## src/rtl/rcn_master.sv

```systemverilog
// rcn_master: lets one local client inject requests onto the rcn ring
// and consume the responses that carry its own ring ID.
module rcn_master #(
  parameter logic [5:0] MASTER_ID = 6'd1
) (
  input  logic        clk,
  input  logic        rst,
  input  logic [66:0] rcn_in,
  output logic [66:0] rcn_out,
  input  logic        cs,
  output logic        busy,
  input  logic        wr,
  input  logic [3:0]  mask,
  input  logic [21:0] addr,
  input  logic [31:0] wdata,
  output logic        rsp_valid,
  output logic        rsp_wr,
  output logic [1:0]  rsp_seq,
  output logic [31:0] rsp_data,
  output logic [1:0]  seq_out,
  output logic        unexpected
);

  logic [66:0] rin;
  logic [66:0] rout;
  logic [3:0]  pend;
  logic [1:0]  next_seq;
  logic [1:0]  rseq;
  logic        my_rsp;
  logic        slot_free;
  logic        accept;
  logic        rsp_known;
  logic        unused_addr;

  assign rseq      = rin[57:56];
  assign my_rsp    = rin[66] && !rin[65] && (rin[63:58] == MASTER_ID);
  assign slot_free = !rin[66] || my_rsp;
  // pend is checked before any same-cycle clear
  assign busy      = !slot_free || pend[next_seq];
  assign accept    = cs && !busy;
  assign rsp_known = pend[rseq];
  assign seq_out   = next_seq;
  assign rcn_out   = rout;

  assign unused_addr = ^addr[1:0];

  always_ff @(posedge clk) begin
    if (!rst) begin
      rin        <= '0;
      rout       <= '0;
      pend       <= '0;
      next_seq   <= '0;
      rsp_valid  <= 1'b0;
      rsp_wr     <= 1'b0;
      rsp_seq    <= '0;
      rsp_data   <= '0;
      unexpected <= 1'b0;
    end else begin
      rin        <= rcn_in;
      rsp_valid  <= 1'b0;
      unexpected <= 1'b0;

      if (accept) begin
        rout <= {1'b1, 1'b1, wr, MASTER_ID, next_seq, mask,
                 addr[21:2], wr ? wdata : 32'd0};
        pend[next_seq] <= 1'b1;
        next_seq       <= next_seq + 2'd1;
      end else if (my_rsp) begin
        rout <= '0;
      end else begin
        rout <= rin;
      end

      if (my_rsp) begin
        if (rsp_known) begin
          pend[rseq] <= 1'b0;
          rsp_valid  <= 1'b1;
          rsp_wr     <= rin[64];
          rsp_seq    <= rseq;
          rsp_data   <= rin[31:0];
        end else begin
          unexpected <= 1'b1;
        end
      end
    end
  end

endmodule

```

## config.mk

```make
export PLATFORM = ihp-sg13g2
export DESIGN_NAME = rcn_master
export DESIGN_NICKNAME = d
export VERILOG_FILES = /design/src/rtl/rcn_master.sv
export SDC_FILE = /design/constraint.sdc
export NUM_CORES = 1
export LEC_CHECK = 0
export BUFFER_PORTS_ARGS = -buffer_cell sg13g2_buf_2
export CAP_MARGIN = 15
export CORE_ASPECT_RATIO = 1.5
export CORE_UTILIZATION = 47
export CTS_BUF_LIST = sg13g2_buf_4 sg13g2_buf_8
export CTS_CLUSTER_DIAMETER = 100
export DETAILED_ROUTE_END_ITERATION = 16
export GPL_ROUTABILITY_DRIVEN = 0
export PLACE_DENSITY = 0.89
export SKIP_CTS_REPAIR_TIMING = 1
export SYNTH_ARGS = -nofsm -noshare
export SYNTH_HDL_FRONTEND = slang
export SYNTH_SLANG_ARGS = --single-unit
```

## constraint.sdc

```tcl
create_clock -name clk -period 1 [get_ports clk]
set_input_delay 0.15 -clock clk [delete_from_list [all_inputs] [get_ports clk]]
set_output_delay 0.15 -clock clk [all_outputs]
set_load 0.01 [all_outputs]
```

After elaboration in Yosys (flattened, before gate mapping)
Index checks and enable logic that the tools add are counted.

Register bits after elaboration: 177. Input port bits: 129. Output and inout bits: 107. Logic and storage cells: 51.

Add/sub/neg operators: 1. Order comparisons: 4. Eq/ne operators: 1. Muxes and demuxes: 17. Bitwise logic cells: 4. Reductions and logical operators: 14.

Operators by type and width (count): $mux W67 (2); $mux W32 (1); $mux W4 (4); $eq A6 B1 Y1 const B (1); $lt A2 B3 Y1 const B (2); $mux W1 (6); $logic_and A1 B1 Y1 (5); $and A4 B4 Y4 (1); $bmux W1 S2 (2); $demux W1 S2 (2); $ge A2 B1 Y1 const B (2); $logic_not A1 Y1 (4); $not A4 Y4 (1); $or A4 B4 Y4 (1); $reduce_and A2 Y1 (2); $reduce_or A3 Y1 (1); $add A2 B1 Y2 const B (1); $logic_or A1 B1 Y1 (2); $not A1 Y1 (1).

Longest topological paths before layout
Gate-level depths: netlist (run 1).

Word-level depth: 13. Gate-level depth with buffers: 8. Depth with buffers taken out: 5.

Worst setup path before layout (run 1)
OpenSTA, ideal clock, no wires.

Path type: reg2reg. From: register next_seq[0] (netlist: seq_out[0]). To: register rout[2] (netlist: rcn_out[2]). Library setup time: 0.127 ns. Data arrival time: 1.011 ns. Required time: 0.873 ns. Setup slack: -0.138 ns. Cell stages (with the launch flop): 9. Path buffers: 3. Period minus slack after synthesis: 1.138 ns. Cell sequence: dfrbpq_1 -> buf_4 -> nor2b_1 -> o21ai_1 -> a221oi_1 -> buf_4 -> buf_8 -> nand2_1 -> o21ai_1.

Longest elaborated chain between the ends: 6.

Ends and longest elaborated chain: from (decl) (RTL line 27) `logic [1:0] next_seq;`; from (signal assigned) (RTL line 67) `next_seq <= next_seq + 2'd1;`; $bmux W1 S2 (RTL line 39) `assign busy = !slot_free || pend[next_seq];`; $mux W1 (not written as such) (RTL line 39); $logic_or A1 B1 Y1 (RTL line 39); $logic_not A1 Y1 (RTL line 40) `assign accept = cs && !busy;`; $logic_and A1 B1 Y1 (RTL line 40); $mux W67 (RTL line 63) `if (accept) begin`; to (signal assigned) (RTL line 64) `rout <= {1'b1, 1'b1, wr, MASTER_ID, next_seq, mask,`; to (signal assigned) (RTL line 71) `rout <= rin;`; to (decl) (RTL line 25) `logic [66:0] rout;`.

No other way between the ends. The select of a mux whose other input is x is not followed. A chain may end at the register's enable or synchronous reset.

Worst setup path in the final report (run 1)
From: register rin[59]. To: register rout[35] (netlist: rcn_out[35]).

Longest elaborated chain between the ends: 8.

Ends and longest elaborated chain: from (decl) (RTL line 24) `logic [66:0] rin;`; from (signal assigned) (RTL line 59) `rin <= rcn_in;`; $eq A6 B1 Y1 (*) (RTL line 36) `assign my_rsp = rin[66] && !rin[65] && (rin[63:58] == MASTER_ID);`; $logic_and A1 B1 Y1 (*) (RTL line 36); $logic_or A1 B1 Y1 (RTL line 37) `assign slot_free = !rin[66] || my_rsp;`; $logic_not A1 Y1 (RTL line 39); $logic_or A1 B1 Y1 (RTL line 39); $logic_not A1 Y1 (RTL line 40); $logic_and A1 B1 Y1 (RTL line 40); $mux W67 (*) (RTL line 63).

Mark *: on every way between the ends. The rest lies on a longest branch, timed or not.

==> impl_metrics.json, run 1 <==
{
  "maxSlewViolCount": 0,
  "holdCritPathClass": "input port to flop",
  "worst_setup_path_start_kind": "flop",
  "coreArea_um2": 26200,
  "max_freq_mhz": 714,
  "max-cap-violations": 0,
  "boundaryPins": 236,
  "cp_cell_sequence": "nor4_2 > buf_1 > nand4_1 > buf_2 > a22oi_1 > buf_8 > buf_16 > nand2_2 > o21ai_1",
  "design_area_um2": 20700,
  "crit_family": "buffers and inverters",
  "yosys-top-cells-count": "dfrbpq_1, nand2_1, o21ai_1",
  "cts_root_buf": "buf_8",
  "pwr_density_cell_nw_per_um2": 862,
  "fin_crit_ps": 1400,
  "fp.dieW_um": 169,
  "p_leak_uw": 0.566,
  "syn_avg_cell_area_um2": 19.9,
  "violations": "max-fanout violations, negative setup slack",
  "antennaDiodeCount": 0,
  "grt_usage": 0.0906,
  "layout.cells.non_filler": 1288,
  "insertion_delay_ps": 300,
  "rows": 52,
  "critPathKind": "flop to flop",
  "timing.final.crit_share": 1.40,
  "grt_pass1_vias": 5490,
  "cts_made_buffers": 49,
  "layout_setup_ws_ps": -401,
  "crit_required_ps": 1160,
  "synth.area.top_cells": "dfrbpq_1, o21ai_1, nand2_1",
  "io_buffers": 233,
  "cp.arrival_ps": 1560,
  "yosys.cell_count.top_type": "dfrbpq_1",
  "syn_to_final_growth_pct": 63.7,
  "drtIter0Drc": 479,
  "fin_setup_tns_ps": -31460,
  "grt_max_degree": 17,
  "p_int_uw": 14800,
  "ctsLongestPathBuffers": 3,
  "hpwl_mm": 21.9,
  "syn-cell-area_um2": 12700,
  "rsz0062_at_grt": "true",
  "die_y_um": 236,
  "fin_nets": 1404,
  "tightestPinTransition_ps": 189,
  "h-tree-depth": 5,
  "grt-ovfl-total": 0,
  "synth-seq-cells": 177,
  "hold_viol": 0,
  "crit_path_end_kind": "flop",
  "ir_drop_mv": 12.1,
  "yosys.area.top_type_share": 0.685,
  "wl_per_cell_um": 26.6,
  "maxSlewHeadroom": 0.925,
  "switching_share": 0.172,
  "synth_top_flop_cell": "dfrbpq_1",
  "whs_ps": 10.9,
  "cts_sinks": 177,
  "ys_types": 23,
  "synth-seq-area-share": 0.685,
  "grt_pass1_wl_mm": 39.8,
  "viasPerCell": 5.11,
  "dr_total_vias": 6576,
  "critPathBufInv": 4,
  "dr.pass1.iters": 5,
  "start_util": 0.483,
  "setup_viol": 110,
  "wl_mm": 34.3,
  "route.detailed.drc": 0,
  "yosysTopAreaCell": "dfrbpq_1",
  "crit_slowest_cell": "dfrbpq_2",
  "final_antenna_net_count": 0,
  "nWellTaps": 0,
  "drv_fanout": 1,
  "placed_area_um2": 16600,
  "ys_warn_count": 1,
  "p_seq_frac": 0.571,
  "die-area_um2": 39900,
  "status": "complete, but fails checks",
  "layout-drive-gt1-share": 0.315,
  "pwr-share-comb": 0.108,
  "syn_inst": 638,
  "critPathMaxFanout": 8,
  "antenna_found_initial": 0,
  "dp_cells": 1098,
  "fin_util": 0.790,
  "p_clk_frac": 0.321,
  "power.switching_uw": 3080,
  "max_stage_delay_ps": 190,
  "finClkSkew_ps": 6.96,
  "cts_tree": "built",
  "clk_pin_slew_ps": 30
}
-- power by group through the flow --
stage / combinational [µW] / clock (µW) / sequential [µW]
6_report: 1930 / 5730 / 10200
5_1_grt: 2070 / 6080 / 10200
4_1_cts: 1300 / 5770 / 10200
3_5_place_dp: 1290 / 0 / 10300
3_3_place_gp: 1250 / 0 / 10200
2_1_floorplan: 616 / 0 / 10300
-- cells by family after synthesis --
| family | after synthesis | synth area share |
|---|---|---|
| compound gates | 108 | 0.0781 |
| mux | 2 | 0.00602 |
| buf+inv | 106 | 0.0699 |
| flops | 177 | 0.685 |
| simple gates | 244 | 0.161 |
| other cells | 1 | 0.000573 |
-- layout by cell type (no fill, tap or decap), types with 2 or more instances in the layout --
cell and instances:
a22oi_1 2, and2_1 70, buf_1 68, buf_16 25
buf_2 247, buf_8 64, dfrbpq_1 175, dfrbpq_2 2
dlygate4sd3_1 99, inv_1 77, mux4_1 2, nand2_1 45
nand2_2 58, nand2b_1 3, nand3_1 40, nand4_1 3
nor2_1 7, nor2b_1 6, nor2b_2 3, nor3_2 3
o21ai_1 103, tiehi 177
-- worst paths after layout --
path              from     endpoint  slack (ps)  cells past startpoint
min reg2reg    rin[41]  rcn_out[41]         280                      2
max reg2reg    rin[59]  rcn_out[35]        -400                      9
min          wdata[30]  rcn_out[30]          10                      3
max            rin[59]  rcn_out[35]        -400                      9
-- metal layers --
layer / global-route usage / wire length (µm) / vias to the layer above
Metal5: 0 / 0 / -
Metal4: 0 / 1820 / 0
Metal3: 0.125 / 12300 / 286
Metal2: 0.253 / 20200 / 2989
Metal1: - / - / 3301
-- tightest hold or removal path, cell delays in order --
cell and delay [ps]:
buf_2 60, nand2_2 30, o21ai_1 40
-- area by class of cell --
type / instances / area (µm²)
clock buffer: 49 / 1160
fill: 879 / 5500
multi-input combinational: 354 / 3360
sequential: 177 / 8670
tie: 177 / 1280
clock inverter: 15 / 81.6
timing repair buffer: 454 / 5840
inverter: 62 / 337
-- flip-flops by register name, summed over array words and instances, names as in the netlist --
signal	cells
rin	67
rsp_seq	2
rsp_data	32
rsp_valid	1
seq_out	2
rcn_out	67
unexpected	1
pend	4
rsp_wr	1
-- per-stage QoR --
step,worst slack (ps),power (µW)
floorplan,-106,10900
global placement,-235,11500
detailed placement,-307,11600
CTS,-393,17300
global route,-476,18400
finish,-401,17900
No activity file was read; power rests on OpenSTA's default activity.
==> inputs of run 2 (changes only) <==
--- a/config.mk
+++ b/config.mk
@@ -5,10 +5,12 @@
 export SDC_FILE = /design/constraint.sdc
 export NUM_CORES = 1
 export LEC_CHECK = 0
+export ABC_AREA = 1
 export BUFFER_PORTS_ARGS = -buffer_cell sg13g2_buf_2
 export CAP_MARGIN = 15
 export CORE_ASPECT_RATIO = 1.5
-export CORE_UTILIZATION = 47
+export CORE_MARGIN = 18
+export CORE_UTILIZATION = 48
 export CTS_BUF_LIST = sg13g2_buf_4 sg13g2_buf_8
 export CTS_CLUSTER_DIAMETER = 100
 export DETAILED_ROUTE_END_ITERATION = 16
==> run 2 against run 1 <==
The flow still finishes with violations (max-fanout violations, negative setup slack). Final cell count increased by 9.0%. Register-to-register slack better by 150 ps. Area after synthesis is 5.4% higher. Non-clock buffer count decreased by 8. Largest cell class unchanged. Largest power group unchanged.
==> impl_metrics.json, run 2 <==
{
  "status": "complete, but fails checks",
  "violations": "max-fanout violations, negative setup slack",
  "r2r-start": "rin[63]",
  "dp_cells": 1248,
  "final_antenna_net_count": 0,
  "io_buffers": 233,
  "antennaDiodeCount": 0,
  "critPathMostFrequentCell": "nand2_2",
  "fill_cells": 993,
  "p_clk_frac": 0.335,
  "grt_pass1_vias": 5985,
  "crit_required_ps": 1180,
  "rr_worst_depth": 12,
  "hold_depth": 3,
  "crit_slowest_cell": "dfrbpq_1",
  "boundaryPins": 236,
  "yosys-top-cells-count": "nand2_1, dfrbpq_1, nor2_1",
  "rows": 53,
  "synth.area.top_cells": "dfrbpq_1, nand2_1, nand3_1",
  "yosys.area.top_type_share": 0.649,
  "timing.final.crit_share": 1.25,
  "drv_fanout": 1,
  "layout_setup_ws_ps": -251,
  "rsz0062_at_grt": "true",
  "max-cap-violations": 0,
  "h-tree-depth": 5,
  "critPathKind": "flop to flop",
  "finClkSkew_ps": 10.3,
  "route.metal3.wl_mm": 13.3,
  "fin_crit_ps": 1250,
  "pwr-share-comb": 0.084,
  "wl_per_cell_um": 27.0,
  "switching_share": 0.172,
  "fin_nets": 1520,
  "critPathMaxFanout": 8,
  "hp-start": "rcn_in[39]",
  "ir_drop_mv": 17.1,
  "critPathBufInv": 4,
  "cts_made_buffers": 49,
  "grt_usage": 0.0944,
  "viasPerCell": 5.13,
  "maxSlewHeadroom": 0.916,
  "worst_setup_path_start_kind": "flop",
  "reg2reg_setup_slack_ps": -250,
  "pwr_density_cell_nw_per_um2": 826,
  "yosysTopAreaCell": "dfrbpq_1",
  "ys_types": 22,
  "crit_path_end_kind": "flop",
  "cts_sinks": 177,
  "die-area_um2": 41400,
  "tightestPinTransition_ps": 210,
  "yosys.cell_count.top_type": "nand2_1",
  "wl_mm": 37.9,
  "clk_pin_slew_ps": 30,
  "grt_max_degree": 17,
  "cts_root_buf": "buf_8",
  "r2r-end": "rcn_out[22]",
  "maxSlewViolCount": 0,
  "die_y_um": 240,
  "ctsLongestPathBuffers": 3,
  "crit_family": "simple AND/OR/NAND/NOR gates",
  "cp_cell_sequence": "inv_1 > nand2_2 > nor2_2 > nand2_2 > nand2_2 > nand3_1 > buf_4 > nor2b_2 > buf_8 > buf_8 > nand2b_1 > nand2_1",
  "syn_inst": 763,
  "whs_ps": 14.0,
  "layout-drive-gt1-share": 0.333,
  "placed_area_um2": 17600,
  "syn-cell-area_um2": 13400,
  "start_util": 0.491,
  "final_common_cell": "buf_2",
  "p_seq_frac": 0.581,
  "dr.pass1.iters": 5,
  "p_int_uw": 14300,
  "grt_pass1_wl_mm": 43.4,
  "drtIter0Drc": 575,
  "antenna_found_initial": 0,
  "cts_tree": "built",
  "metal4_length_mm": 3.09,
  "dr_total_vias": 7206,
  "hpwl_mm": 24.1,
  "max_freq_mhz": 799,
  "nWellTaps": 0,
  "worstHoldEndpoint": "rin[39]",
  "final_cell_mix": "buf_2, tiehi, dfrbpq_1",
  "grt-ovfl-total": 0,
  "highest_layer": "Metal4",
  "ys_warn_count": 1,
  "synth_top_flop_cell": "dfrbpq_1",
  "setup_viol": 105,
  "insertion_delay_ps": 300,
  "cp.arrival_ps": 1430,
  "power.switching_uw": 2970,
  "wl_metal2_mm": 21.6,
  "layout.cells.non_filler": 1404,
  "fp.dieW_um": 172,
  "coreArea_um2": 27200,
  "design_area_um2": 20900,
  "max_stage_delay_ps": 180,
  "synth-seq-cells": 177,
  "p_leak_uw": 0.600,
  "route.detailed.drc": 0,
  "synth-seq-area-share": 0.649,
  "holdCritPathClass": "input port to flop",
  "fin_util": 0.769,
  "syn_to_final_growth_pct": 56.7,
  "syn_avg_cell_area_um2": 17.5,
  "hold_viol": 0
}
run 2: cell count changes after synthesis, sizes merged, moves of 3 or more:
cell    previous run  this run
a21oi              2         8
and2              70         0
inv               62        86
nand2            103       210
nand2b             4        34
nand3             40        66
nand4              3         6
nor2               8        89
nor2b              9         4
nor3               4        35
o21ai            103         1
run 2: final cells by class:
cell class / instances / area [µm²] / share of cell area
clock inverters: 15 / 81.6 / 0.00390
clock buffers: 49 / 1160 / 0.0553
inverters: 86 / 490 / 0.0234
repair buffers: 446 / 5180 / 0.248
tie cells: 177 / 1280 / 0.0614
multi-input cells: 454 / 4050 / 0.193
flip-flops and latches: 177 / 8680 / 0.415
run 2: power by group through the flow:
stage | logic (µW) | registers (µW) | clock network, µW
after floorplan | 514 | 10100 | 0
after global placement | 1040 | 10100 | 0
after detailed placement | 1070 | 10100 | 0
after CTS | 1080 | 10000 | 5760
after global routing | 1560 | 10100 | 6120
final | 1440 | 10000 | 5800
run 2: worst min-delay path: stages:
cell and delay (ps):
buf_2 60, nand2_1 40, inv_1 30
run 2: worst max path at each step:
stage                from          end  cells after the start
2_1_floorplan  seq_out[1]  rcn_out[37]                     11
3_3_place_gp      rin[63]  rcn_out[64]                     11
3_5_place_dp      rin[63]  rcn_out[37]                     11
4_1_cts           rin[65]         busy                      8
5_1_grt           rin[60]  rcn_out[22]                     12
6_report          rin[63]  rcn_out[22]                     12
run 2: kinds of logic (layout without fill, tap and decap cells):
| group | Yosys count | in the layout | share of synthesized area |
|---|---|---|---|
| AO/OA/AOI/OAI | 9 | 9 | 0.00611 |
| AND/OR/NAND/NOR | 445 | 445 | 0.272 |
| buffers and inverters | 131 | 596 | 0.0723 |
| flip-flops | 177 | 177 | 0.649 |
| other | 1 | 177 | 0.000544 |
run 2: routing by layer:
metal / up-vias / GRT usage
Metal2: 3253 / 0.254
Metal1: 3572 / -
Metal3: 381 / 0.130
Metal4: 0 / 0.00561
Metal5: - / 0
run 2: metrics by stage:
step | setup slack [ps] | TNS, ps | total power [µW]
final | -251 | -17550 | 17300
after global routing | -321 | -24110 | 17700
after CTS | -294 | -18720 | 16900
after detailed placement | -233 | -16050 | 11200
after global placement | -195 | -11800 | 11100
after floorplan | -151 | -7440 | 10600
